### config.mk
export PLATFORM = asap7
export DESIGN_NAME = uart_rx
export DESIGN_NICKNAME = d
export VERILOG_FILES = /design/src/rtl/uart_rx.sv
export SDC_FILE = /design/constraint.sdc
export NUM_CORES = 1
export LEC_CHECK = 0
export BUFFER_PORTS_ARGS = -buffer_cell BUFx4_ASAP7_75t_R
export CORE_UTILIZATION = 55
export CORNER = WC
export DETAILED_ROUTE_END_ITERATION = 7
export PLACE_DENSITY = 0.75
export SKIP_LAST_GASP = 1
export SYNTH_ARGS = -nofsm -noshare
export SYNTH_HDL_FRONTEND = slang
export SYNTH_SLANG_ARGS = --single-unit
### constraint.sdc
# times in ps, capacitances in fF
create_clock -name clk -period 530 [get_ports clk]
set_input_delay 106 -clock clk [delete_from_list [all_inputs] [get_ports clk]]
set_output_delay 106 -clock clk [all_outputs]
set_load 1 [all_outputs]
### src/rtl/uart_rx.sv
// 8N1 UART receiver: two-flop synchronizer, mid-bit sampling down-counter, and a
// 9-bit {frame_err, data} receive FIFO drained by valid/ready.
// IDLE: wait for edge | START: verify start bit | DATA: shift 8 bits | STOP: push
module uart_rx #(
  parameter int DIV_W      = 16,
  parameter int FIFO_DEPTH = 4
) (
  input  logic                          clk,
  input  logic                          reset,
  input  logic                          rx,
  input  logic [DIV_W-1:0]              div,
  output logic [7:0]                    rx_data,
  output logic                          rx_frame_err,
  output logic                          rx_valid,
  input  logic                          rx_ready,
  output logic                          overrun,
  input  logic                          err_clear,
  output logic                          rx_busy,
  output logic [$clog2(FIFO_DEPTH):0]   fifo_count
);

  localparam int PTR_W = $clog2(FIFO_DEPTH);
  localparam int CNT_W = PTR_W + 1;

  typedef enum logic [1:0] {IDLE, START, DATA, STOP} state_t;

  state_t           state_q, state_d;
  logic             rx_s1_q, rx_s1_d, rx_s_q, rx_s_d, rx_prev_q, rx_prev_d;
  logic [DIV_W-1:0] cnt_q, cnt_d, div_q, div_d, div_eff;
  logic [2:0]       idx_q, idx_d;
  logic [7:0]       shift_q, shift_d;
  logic [8:0]       mem_q [FIFO_DEPTH];
  logic [8:0]       mem_d [FIFO_DEPTH];
  logic [PTR_W-1:0] wr_q, wr_d, rd_q, rd_d;
  logic [CNT_W-1:0] count_q, count_d;
  logic             overrun_q, overrun_d;
  logic [8:0]       last_q, last_d, head, push_data;
  logic             fall, sample, push, push_ok, pop, valid, full;

  always_comb begin
    rx_s1_d   = rx;
    rx_s_d    = rx_s1_q;
    rx_prev_d = rx_s_q;
    state_d   = state_q;
    cnt_d     = cnt_q;
    div_d     = div_q;
    idx_d     = idx_q;
    shift_d   = shift_q;
    mem_d     = mem_q;
    wr_d      = wr_q;
    rd_d      = rd_q;
    count_d   = count_q;
    overrun_d = overrun_q;
    last_d    = last_q;
    push      = 1'b0;
    push_data = {~rx_s_q, shift_q};
    fall      = rx_prev_q & ~rx_s_q;
    sample    = (cnt_q == '0);
    div_eff   = (div < DIV_W'(4)) ? DIV_W'(4) : div;

    if (state_q != IDLE) begin
      cnt_d = sample ? (div_q - DIV_W'(1)) : (cnt_q - DIV_W'(1));
    end

    case (state_q)
      IDLE: begin
        if (fall) begin
          div_d   = div_eff;
          cnt_d   = div_eff >> 1;
          idx_d   = 3'd0;
          state_d = START;
        end
      end
      START: begin
        if (sample) state_d = rx_s_q ? IDLE : DATA;
      end
      DATA: begin
        if (sample) begin
          shift_d = {rx_s_q, shift_q[7:1]};
          idx_d   = idx_q + 3'd1;
          if (idx_q == 3'd7) state_d = STOP;
        end
      end
      STOP: begin
        if (sample) begin
          push    = 1'b1;
          state_d = IDLE;
        end
      end
      default: state_d = IDLE;
    endcase

    valid   = (count_q != '0);
    full    = (count_q == CNT_W'(FIFO_DEPTH));
    pop     = valid & rx_ready;
    // A full FIFO still accepts a byte when the head leaves in the same cycle.
    push_ok = push & (~full | pop);

    if (push_ok) begin
      mem_d[wr_q] = push_data;
      wr_d        = wr_q + PTR_W'(1);
    end
    if (pop) rd_d = rd_q + PTR_W'(1);

    case ({push_ok, pop})
      2'b10:   count_d = count_q + CNT_W'(1);
      2'b01:   count_d = count_q - CNT_W'(1);
      default: count_d = count_q;
    endcase

    if (push & full & ~pop) overrun_d = 1'b1;
    else if (err_clear)     overrun_d = 1'b0;

    if (valid) last_d = mem_q[rd_q];
    head = valid ? mem_q[rd_q] : last_q;
  end

  always_ff @(posedge clk) begin
    mem_q <= mem_d;
    if (reset) begin
      rx_s1_q   <= 1'b1;
      rx_s_q    <= 1'b1;
      rx_prev_q <= 1'b1;
      state_q   <= IDLE;
      cnt_q     <= '0;
      div_q     <= DIV_W'(4);
      idx_q     <= 3'd0;
      shift_q   <= 8'd0;
      wr_q      <= '0;
      rd_q      <= '0;
      count_q   <= '0;
      overrun_q <= 1'b0;
      last_q    <= 9'd0;
    end else begin
      rx_s1_q   <= rx_s1_d;
      rx_s_q    <= rx_s_d;
      rx_prev_q <= rx_prev_d;
      state_q   <= state_d;
      cnt_q     <= cnt_d;
      div_q     <= div_d;
      idx_q     <= idx_d;
      shift_q   <= shift_d;
      wr_q      <= wr_d;
      rd_q      <= rd_d;
      count_q   <= count_d;
      overrun_q <= overrun_d;
      last_q    <= last_d;
    end
  end

  assign rx_data      = head[7:0];
  assign rx_frame_err = head[8];
  assign rx_valid     = valid;
  assign overrun      = overrun_q;
  assign rx_busy      = (state_q != IDLE);
  assign fifo_count   = count_q;

endmodule
== Yosys cells after proc, flatten, opt, wreduce, memory -nomap -nowiden ==
Cells that the tools add are included.
Storage, ports and cells
  register bits: 101
  bits of input ports: 21
  output and inout port bits: 15
Cells by class
  add/sub/neg operators: 7
  $lt $le $gt $ge: 4
  equality and inequality tests: 12
  muxes and demuxes: 27
  bitwise gates (word level): 11
  reductions and logical operators: 12
Operators by type and width (count)
  $mux W16: 5
  $bwmux W36: 1
  $mux W9: 4
  $sub A16 B1 Y16 const B: 2
  $bmux W9 S2: 1
  $demux W9 S2: 1
  $logic_not A16 Y1: 1
  $lt A16 B3 Y1 const B: 1
  $mux W2: 6
  $pmux W3 S2: 2
  $ne A2 B2 Y1 const B: 5
  $pmux W2 S4: 1
  $reduce_bool A2 Y1: 4
  $add A3 B1 Y3 const B: 2
  $eq A2 B2 Y1 const B: 3
  $eq A3 B3 Y1 const B: 2
  $ge A3 B3 Y1 const B: 2
  $mux W3: 2
  $not A2 Y3: 2
  $and A1 B1 Y1: 5
  $reduce_and A5 Y1: 1
  $add A2 B1 Y2 const B: 2
  $eq A2 B1 Y1 const B: 2
  $mux W1: 4
  9 further kinds: 12

== Logic depth before layout (Yosys ltp) ==
Gate-level depths: netlist of run 1.
  depth after elaboration: 6
  mapped depth: 10
  gate-level depth less buffers: 7

== Worst setup path before layout of run 1 ==
OpenSTA, ideal clock, no wires.
  path type: register to register
  start point: register cnt_q[0]
  end point: register cnt_q[15]
  arrival time: 515.7 ps
  data required time: 521.8 ps
  slack: 6.0 ps
  stages on the path, launching flop included: 10
  buffers on the path: 2
  clock period less this slack: 524.0 ps
  cells stage by stage: DFFHQNx1 AND2x4 AND5x2 BUFx6f AO21x1 OR4x1 OR4x1 OR3x1 AO32x1 BUFx3
Between the ends
  longest elaborated chain between the ends: 5
  elaborated cells on any way between the ends: 6
Ends and longest elaborated chain
  start, declared: RTL line 29  | logic [DIV_W-1:0] cnt_q, cnt_d, div_q, div_d, div_eff;
  start signal, assigned: RTL line 139  | cnt_q <= cnt_d;
  $sub A16 B1 Y16 or $logic_not A16 Y1 (tied branches): RTL line 62, 58
  $mux W16 *: RTL line 62  | cnt_d = sample ? (div_q - DIV_W'(1)) : (cnt_q - DIV_W'(1));
  $mux W16 *: RTL line 61  | if (state_q != IDLE) begin
  $mux W16: RTL line 67  | if (fall) begin
  $mux W16 *: RTL line 65  | case (state_q)
Mark *: on every way between the ends. The rest lies on a longest branch, timed or not.
A chain may end at the register's enable or synchronous reset.

== Worst setup path after layout of run 1 ==
  start point: register rd_q[0]
  end point: output rx_frame_err
Between the ends
  longest elaborated chain between the ends: 5
Ends and longest elaborated chain
  start, declared: RTL line 34  | logic [PTR_W-1:0] wr_q, wr_d, rd_q, rd_d;
  start signal, assigned: RTL line 144  | rd_q <= rd_d;
  $not A2 Y3 (implied by the code): RTL line 115  | head = valid ? mem_q[rd_q] : last_q;
  $bmux W9 S2: RTL line 115
  $mux W9 (implied by the code) (2 in series): RTL line 115
  $mux W9
  end, declared: RTL line 13  | output logic rx_frame_err,
Every way passes these cells. The select of a mux whose other input is x is not followed.

==> results of run 1 <==
[routing by layer]
| layer | up-vias | track usage |
|---|---|---|
| M1 | 2004 | - |
| M4 | 31 | 0.0361 |
| M5 | 0 | 0.0217 |
| M3 | 271 | 0.173 |
| M2 | 2665 | 0.222 |
| M6 | 0 | 0 |
| M7 | - | 0 |
[stage by stage]
step	utilization	instances	power [mW]	cell area (um^2)
2_1_floorplan	-	583	0.326	74.2
3_3_place_gp	0.599	678	0.359	78.4
3_5_place_dp	0.599	678	0.360	78.4
4_1_cts	0.616	695	0.465	80.7
5_1_grt	0.621	700	0.484	81.4
6_report	0.621	700	0.470	81.4
[sequential cells by signal, summed over array words and instances, names as in the netlist]
| signal | cells |
|---|---|
| state_q | 2 |
| shift_q | 8 |
| mem_q | 36 |
| last_q | 9 |
| overrun | 1 |
| cnt_q | 16 |
| div_q | 16 |
| rd_q | 2 |
| wr_q | 2 |
| rx_s1_q | 1 |
| idx_q | 3 |
| rx_prev_q | 1 |
| fifo_count | 3 |
| rx_prev_d | 1 |
[power groups by stage]
stage | Combinational (mW) | Sequential, mW | Clock [mW]
after floorplan | 0.114 | 0.212 | 0
after global placement | 0.148 | 0.212 | 0
after detailed placement | 0.149 | 0.212 | 0
after CTS | 0.151 | 0.203 | 0.111
after global routing | 0.164 | 0.204 | 0.116
final | 0.157 | 0.204 | 0.110
[logic make-up after synthesis]
family / count (synthesis) / share of synthesized area
AO/OA/AOI/OAI: 170 / 0.255
buffers and inverters: 108 / 0.0863
AND/OR/NAND/NOR: 193 / 0.237
XOR/XNOR: 11 / 0.0242
flip-flops: 101 / 0.397
[critical path: stages (launching register included)]
cell      delay (ps)
DFFHQNx1          94
BUFx3             44
BUFx6f            32
NAND2x1           20
OA211x2           42
INVx1             12
OA211x2           54
AOI21x1           26
BUFx4f            32
[area by class of cell]
| type | instances | area (um^2) |
|---|---|---|
| Clock buffer | 12 | 1.68 |
| Clock inverter | 3 | 0.292 |
| Fill cell | 692 | 49.6 |
| Inverter | 56 | 2.51 |
| Multi-Input combinational cell | 374 | 38.3 |
| Sequential cell | 101 | 29.5 |
| Tap cell | 84 | 2.45 |
| Timing Repair Buffer | 70 | 6.71 |
[what timing repair did]
| action | 4_1_cts | 5_1_grt |
|---|---|---|
| setup buffers | 2 | 3 |
| endpoints found under the setup margin | 9 | 10 |
| gates resized for setup | 8 | 9 |
| gates cloned | 0 | 2 |
| pin swaps | 0 | 1 |
| hold buffers | 0 | 0 |
[cells in the mapped netlist, types with 2 or more instances]
cell	instances
AND4x1	6
OA21x2	36
AND2x4	2
XNOR2x1	2
AO22x1	5
OR2x2	10
AOI211x1	2
DFFHQNx1	101
OR3x1	11
OA211x2	40
OR5x1	3
AO222x2	2
AO221x1	2
NAND2x1	63
BUFx3	6
NOR2x1	22
AND2x2	51
AOI21x1	33
INVx1	56
OAI22x1	2
OAI21x1	15
AO32x1	2
AND3x1	14
OR4x1	8
XNOR2x2	8
BUFx2	45
AO21x1	30
[worst max path at each step]
stage / start / end / slack, ps / cells after the start
floorplan: cnt_q[0]$_SDFF_PP0_ / cnt_q[15]$_SDFF_PP0_ / 6 / 9
global placement: div[15] / cnt_q[1]$_SDFF_PP0_ / 27 / 7
detailed placement: cnt_q[12]$_SDFF_PP0_ / cnt_q[13]$_SDFF_PP0_ / 25 / 8
CTS: rd_q[0]$_SDFFE_PP0P_ / rx_data[5] / -25 / 7
global route: rd_q[0]$_SDFFE_PP0P_ / rx_frame_err / -48 / 8
finish: rd_q[0]$_SDFFE_PP0P_ / rx_frame_err / -31 / 8
==> results_dict.tcl, run 1 <==
set metrics [dict create \
    p_clk_frac 0.233 \
    synth_seq_area_share 0.397 \
    power_switching_uw 138 \
    holdCritStartpoint "reset" \
    grt.total_usage 0.0923 \
    max-vdd-ir-drop_mv 2.14 \
    core_um2 131 \
    finalClockSkew_ps 6.81 \
    cts_made_buffers 9 \
    powerDensity_mw_per_mm2 5770 \
    ff2ff_setup_slack_ps 15 \
    min-delay-path-class "in -> reg" \
    yosys_warnings 1 \
    synthFlopType "DFFHQNx1" \
    wl_m4_um 150 \
    vias 4971 \
    swShare 0.293 \
    ff2ff_path_depth 8 \
    hold_depth 2 \
    setup_violations 9 \
    synth_seq_cells 101 \
    yosys.cell_types.count 33 \
    r2r-end "cnt_q[9]$_SDFF_PP0_" \
    rsz0062_at_grt "yes" \
    layout-drive-gt1-share 0.393 \
    synth_top_area_frac 0.397 \
    fmax_ghz 1.78 \
    start_util 0.566 \
    syn_inst 583 \
    p_comb_frac 0.334 \
    grt_pass1_vias 4527 \
    grt_max_degree 30 \
    maxCapViolCount 0 \
    hold_end "idx_q[0]$_SDFFE_PP0P_" \
    critical_path_required_ps 424 \
    insertion_delay_ps 98 \
    outcome "complete, but fails checks" \
    tightest_slew_ps 170 \
    layout_commonest_cell "DFFHQNx1" \
    synth_area_per_cell_um2 0.127 \
    wl_um 1360 \
    r2r-start "cnt_q[7]$_SDFF_PP0_" \
    wl_per_cell_um 1.94 \
    fin_crit_sh 1.06 \
    final_cell_mix "DFFHQNx1, NAND2x1, INVx1" \
    areaGrowthSynthToFinish_pct 9.79 \
    layout_setup_ws_ps -30.9 \
    period_needed_ps 561 \
    yosys.area.top_type "DFFHQNx1" \
    n_antenna_cell 0 \
    cts_tree "done" \
    worst_setup_path_start_kind "register" \
    ctsRootBufferMaster "BUFx4" \
    grt_pass1_wl_um 2150 \
    num_rows 42 \
    m3_length_um 615 \
    dieArea_um2 185 \
    port_buffers 35 \
    timing_worst_setup_path_type "reg -> out" \
    relSlewSlack 0.470 \
    clk_pin_slew_worst_paths_ps 44 \
    finalHoldViolCount 0 \
    drc 0 \
    hold_slack_ps 47.3 \
    crit_path_end_kind "output port" \
    grt-ovfl-total 0 \
    wl_m2_um 562 \
    crit_arrival_ps 455 \
    drtAntennaViolNets 0 \
    power_leakage_nw 1160 \
    intPower_uw 331 \
    nets 633 \
    ys_async_sr_fraction 0 \
    clock_path_buffers 2 \
    synth_area_leaders "DFFHQNx1, NAND2x1, OA211x2" \
    dp_hpwl_um 994 \
    cts.htree.levels 3 \
    seq_power_share 0.433 \
    post-place-ws_ps 25.1 \
    failed_checks "negative setup slack" \
    critPathMaxFanout 7 \
    fin_setup_tns_ps -206 \
    synth_fp_nets 604 \
    routed.top_layer "M5" \
    first_iter_violations 137 \
    die_w_um 13.6 \
    routed_via_density 7.10 \
    drv_slew 0 \
    numClockSinks 101 \
    place_congestion 0.547 \
    drt-pass1-iter-count 6 \
    io_pins 36 \
    die_y_um 13.6 \
    synthesis.area_um2 74.2 \
]
(Power assumes the default switching activity.)
==> run 2, diff against run 1 <==
Settings changed: SETUP_SLACK_MARGIN set to 10.0.
==> run 2 against run 1 <==
  * The flow still finishes with violations (negative setup slack)
  * Clock skew increased by 0.59 ps
  * Via count increased by 0.24%
  * Die area unchanged
  * Clock power increased by 15%
  * Utilization unchanged
  * Non-clock buffer count decreased by 1
  * Highest routed layer unchanged
  * First-iteration DRC count increased by 0.73%
  * Critical path type unchanged
==> results_dict.tcl, run 2 (same netlist as run 1, synthesis figures left out) <==
set metrics [dict create \
    outcome "complete, but fails checks" \
    failed_checks "negative setup slack" \
    grt.total_usage 0.0942 \
    final_cell_mix "DFFHQNx1, NAND2x1, INVx1" \
    timing.critical_path.mode_cell "OA211x2" \
    crit_path_end_kind "output port" \
    vias 4983 \
    min-delay-path-class "in -> reg" \
    die_w_um 13.6 \
    worst_setup_path_start_kind "register" \
    num_rows 42 \
    drc 0 \
    port_buffers 35 \
    crit_family "compound AO/OA/AOI/OAI gates" \
    fin_crit_sh 1.04 \
    finalClockSkew_ps 7.40 \
    cts_hold_buf 0 \
    grt_max_degree 33 \
    layout_commonest_cell "DFFHQNx1" \
    drv_slew 0 \
    largest_register_ffs 36 \
    powerDensity_mw_per_mm2 5960 \
    maxCapViolCount 0 \
    top_regs "mem_q (36), cnt_q (16), div_q (16)" \
    critPathMaxFanout 29 \
    n_antenna_cell 0 \
    critPathBufInv 3 \
    die_y_um 13.6 \
    first_iter_violations 138 \
    place_congestion 0.549 \
    critical_path_required_ps 424 \
    clk_pin_slew_worst_paths_ps 44 \
    max-vdd-ir-drop_mv 2.35 \
    core_um2 131 \
    finalHoldViolCount 0 \
    finish.utilization 0.621 \
    cts_tree "done" \
    cpPeakStageDelay_ps 87 \
    rsz0062_at_grt "yes" \
    tightest_slew_ps 158 \
    layout_setup_ws_ps -23.2 \
    cp.depth 7 \
    io_pins 36 \
    wl_per_cell_um 1.93 \
    grt_pass1_wl_um 2220 \
    numClockSinks 101 \
    power_leakage_nw 1150 \
    insertion_delay_ps 97 \
    dp_hpwl_um 972 \
    start_util 0.566 \
    dieArea_um2 185 \
    hold_slack_ps 50.0 \
    grt_pass1_vias 4581 \
    cts_made_buffers 9 \
    layout-drive-gt1-share 0.394 \
    relSlewSlack 0.507 \
    path_cells "BUFx10 > NAND2x1 > OA211x2 > INVx1 > OA211x2 > AOI21x1 > BUFx4" \
    crit_arrival_ps 447 \
    post-place-cells 682 \
    wl_um 1350 \
    drtAntennaViolNets 0 \
    areaGrowthSynthToFinish_pct 9.79 \
    fin_setup_tns_ps -155 \
    top_register "mem_q" \
    clock_path_buffers 2 \
    setup_violations 9 \
    ff2ff_path_depth 7 \
    finalNonFillerCells 700 \
    fmax_ghz 1.81 \
    period_needed_ps 553 \
    grt-ovfl-total 0 \
    timing_worst_setup_path_type "reg -> out" \
    routed_via_density 7.12 \
    drt-pass1-iter-count 2 \
    nets 632 \
    ctsRootBufferMaster "BUFx4" \
    crit_path_top_delay_cell "DFFHQNx1" \
    cts.htree.levels 3 \
    hold_depth 2 \
    ff2ff_setup_slack_ps 19 \
    report.power.total_uw 485 \
]
-- run 2: where the power goes --
group	internal (mW)	leakage, nW	total, mW	switching [mW]
Clock	0.0701	46.0	0.127	0.0570
Combinational	0.0826	823	0.154	0.0711
Sequential	0.196	284	0.203	0.00662
Total	0.349	1150	0.485	0.135
-- run 2: final cells by class --
type	instances	area [um^2]
multi-input cells	374	38.3
clock buffers	16	2.42
fillers	650	49.6
inverters	56	2.49
well taps	84	2.45
repair buffers	69	6.25
flip-flops and latches	101	29.5
-- run 2: final timing paths --
kind,to,start
setup / recovery,rx_data[5],rd_q[0]$_SDFFE_PP0P_
hold / removal,rx_s1_q$_SDFF_PP1_,rx
setup reg to reg,cnt_q[15]$_SDFF_PP0_,cnt_q[4]$_SDFF_PP0_
hold reg to reg,rx_prev_d$_SDFF_PP1_,rx_s1_q$_SDFF_PP1_
-- run 2: repair_timing --
item,CTS,global route
resized for setup,8,2
pin swaps,0,0
endpoints found under the setup margin,9,26
setup buffers,2,0
cloned,0,0
-- run 2: metrics by stage --
| stage | setup slack (ps) | cell area, um^2 |
|---|---|---|
| 2_1_floorplan | 9.28 | 74.2 |
| 3_3_place_gp | 24.3 | 78.7 |
| 3_5_place_dp | 16.4 | 78.7 |
| 4_1_cts | -21.1 | 81.4 |
| 5_1_grt | -40.7 | 81.4 |
| 6_report | -23.2 | 81.4 |
-- run 2: worst reg2reg max path: cells and delay by family, from the launching register on --
family             cells  stage delay (ps)
AOI/OAI and AO/OA      2               95
DFF                    1               95
and+or+nand+nor        5              317
-- run 2: routing by layer --
layer / wire (um) / global-route usage
M3: 594 / 0.165
M7: 0 / 0
M2: 586 / 0.247
M5: 26 / 0.0231
M4: 144 / 0.0286
M6: 0 / 0
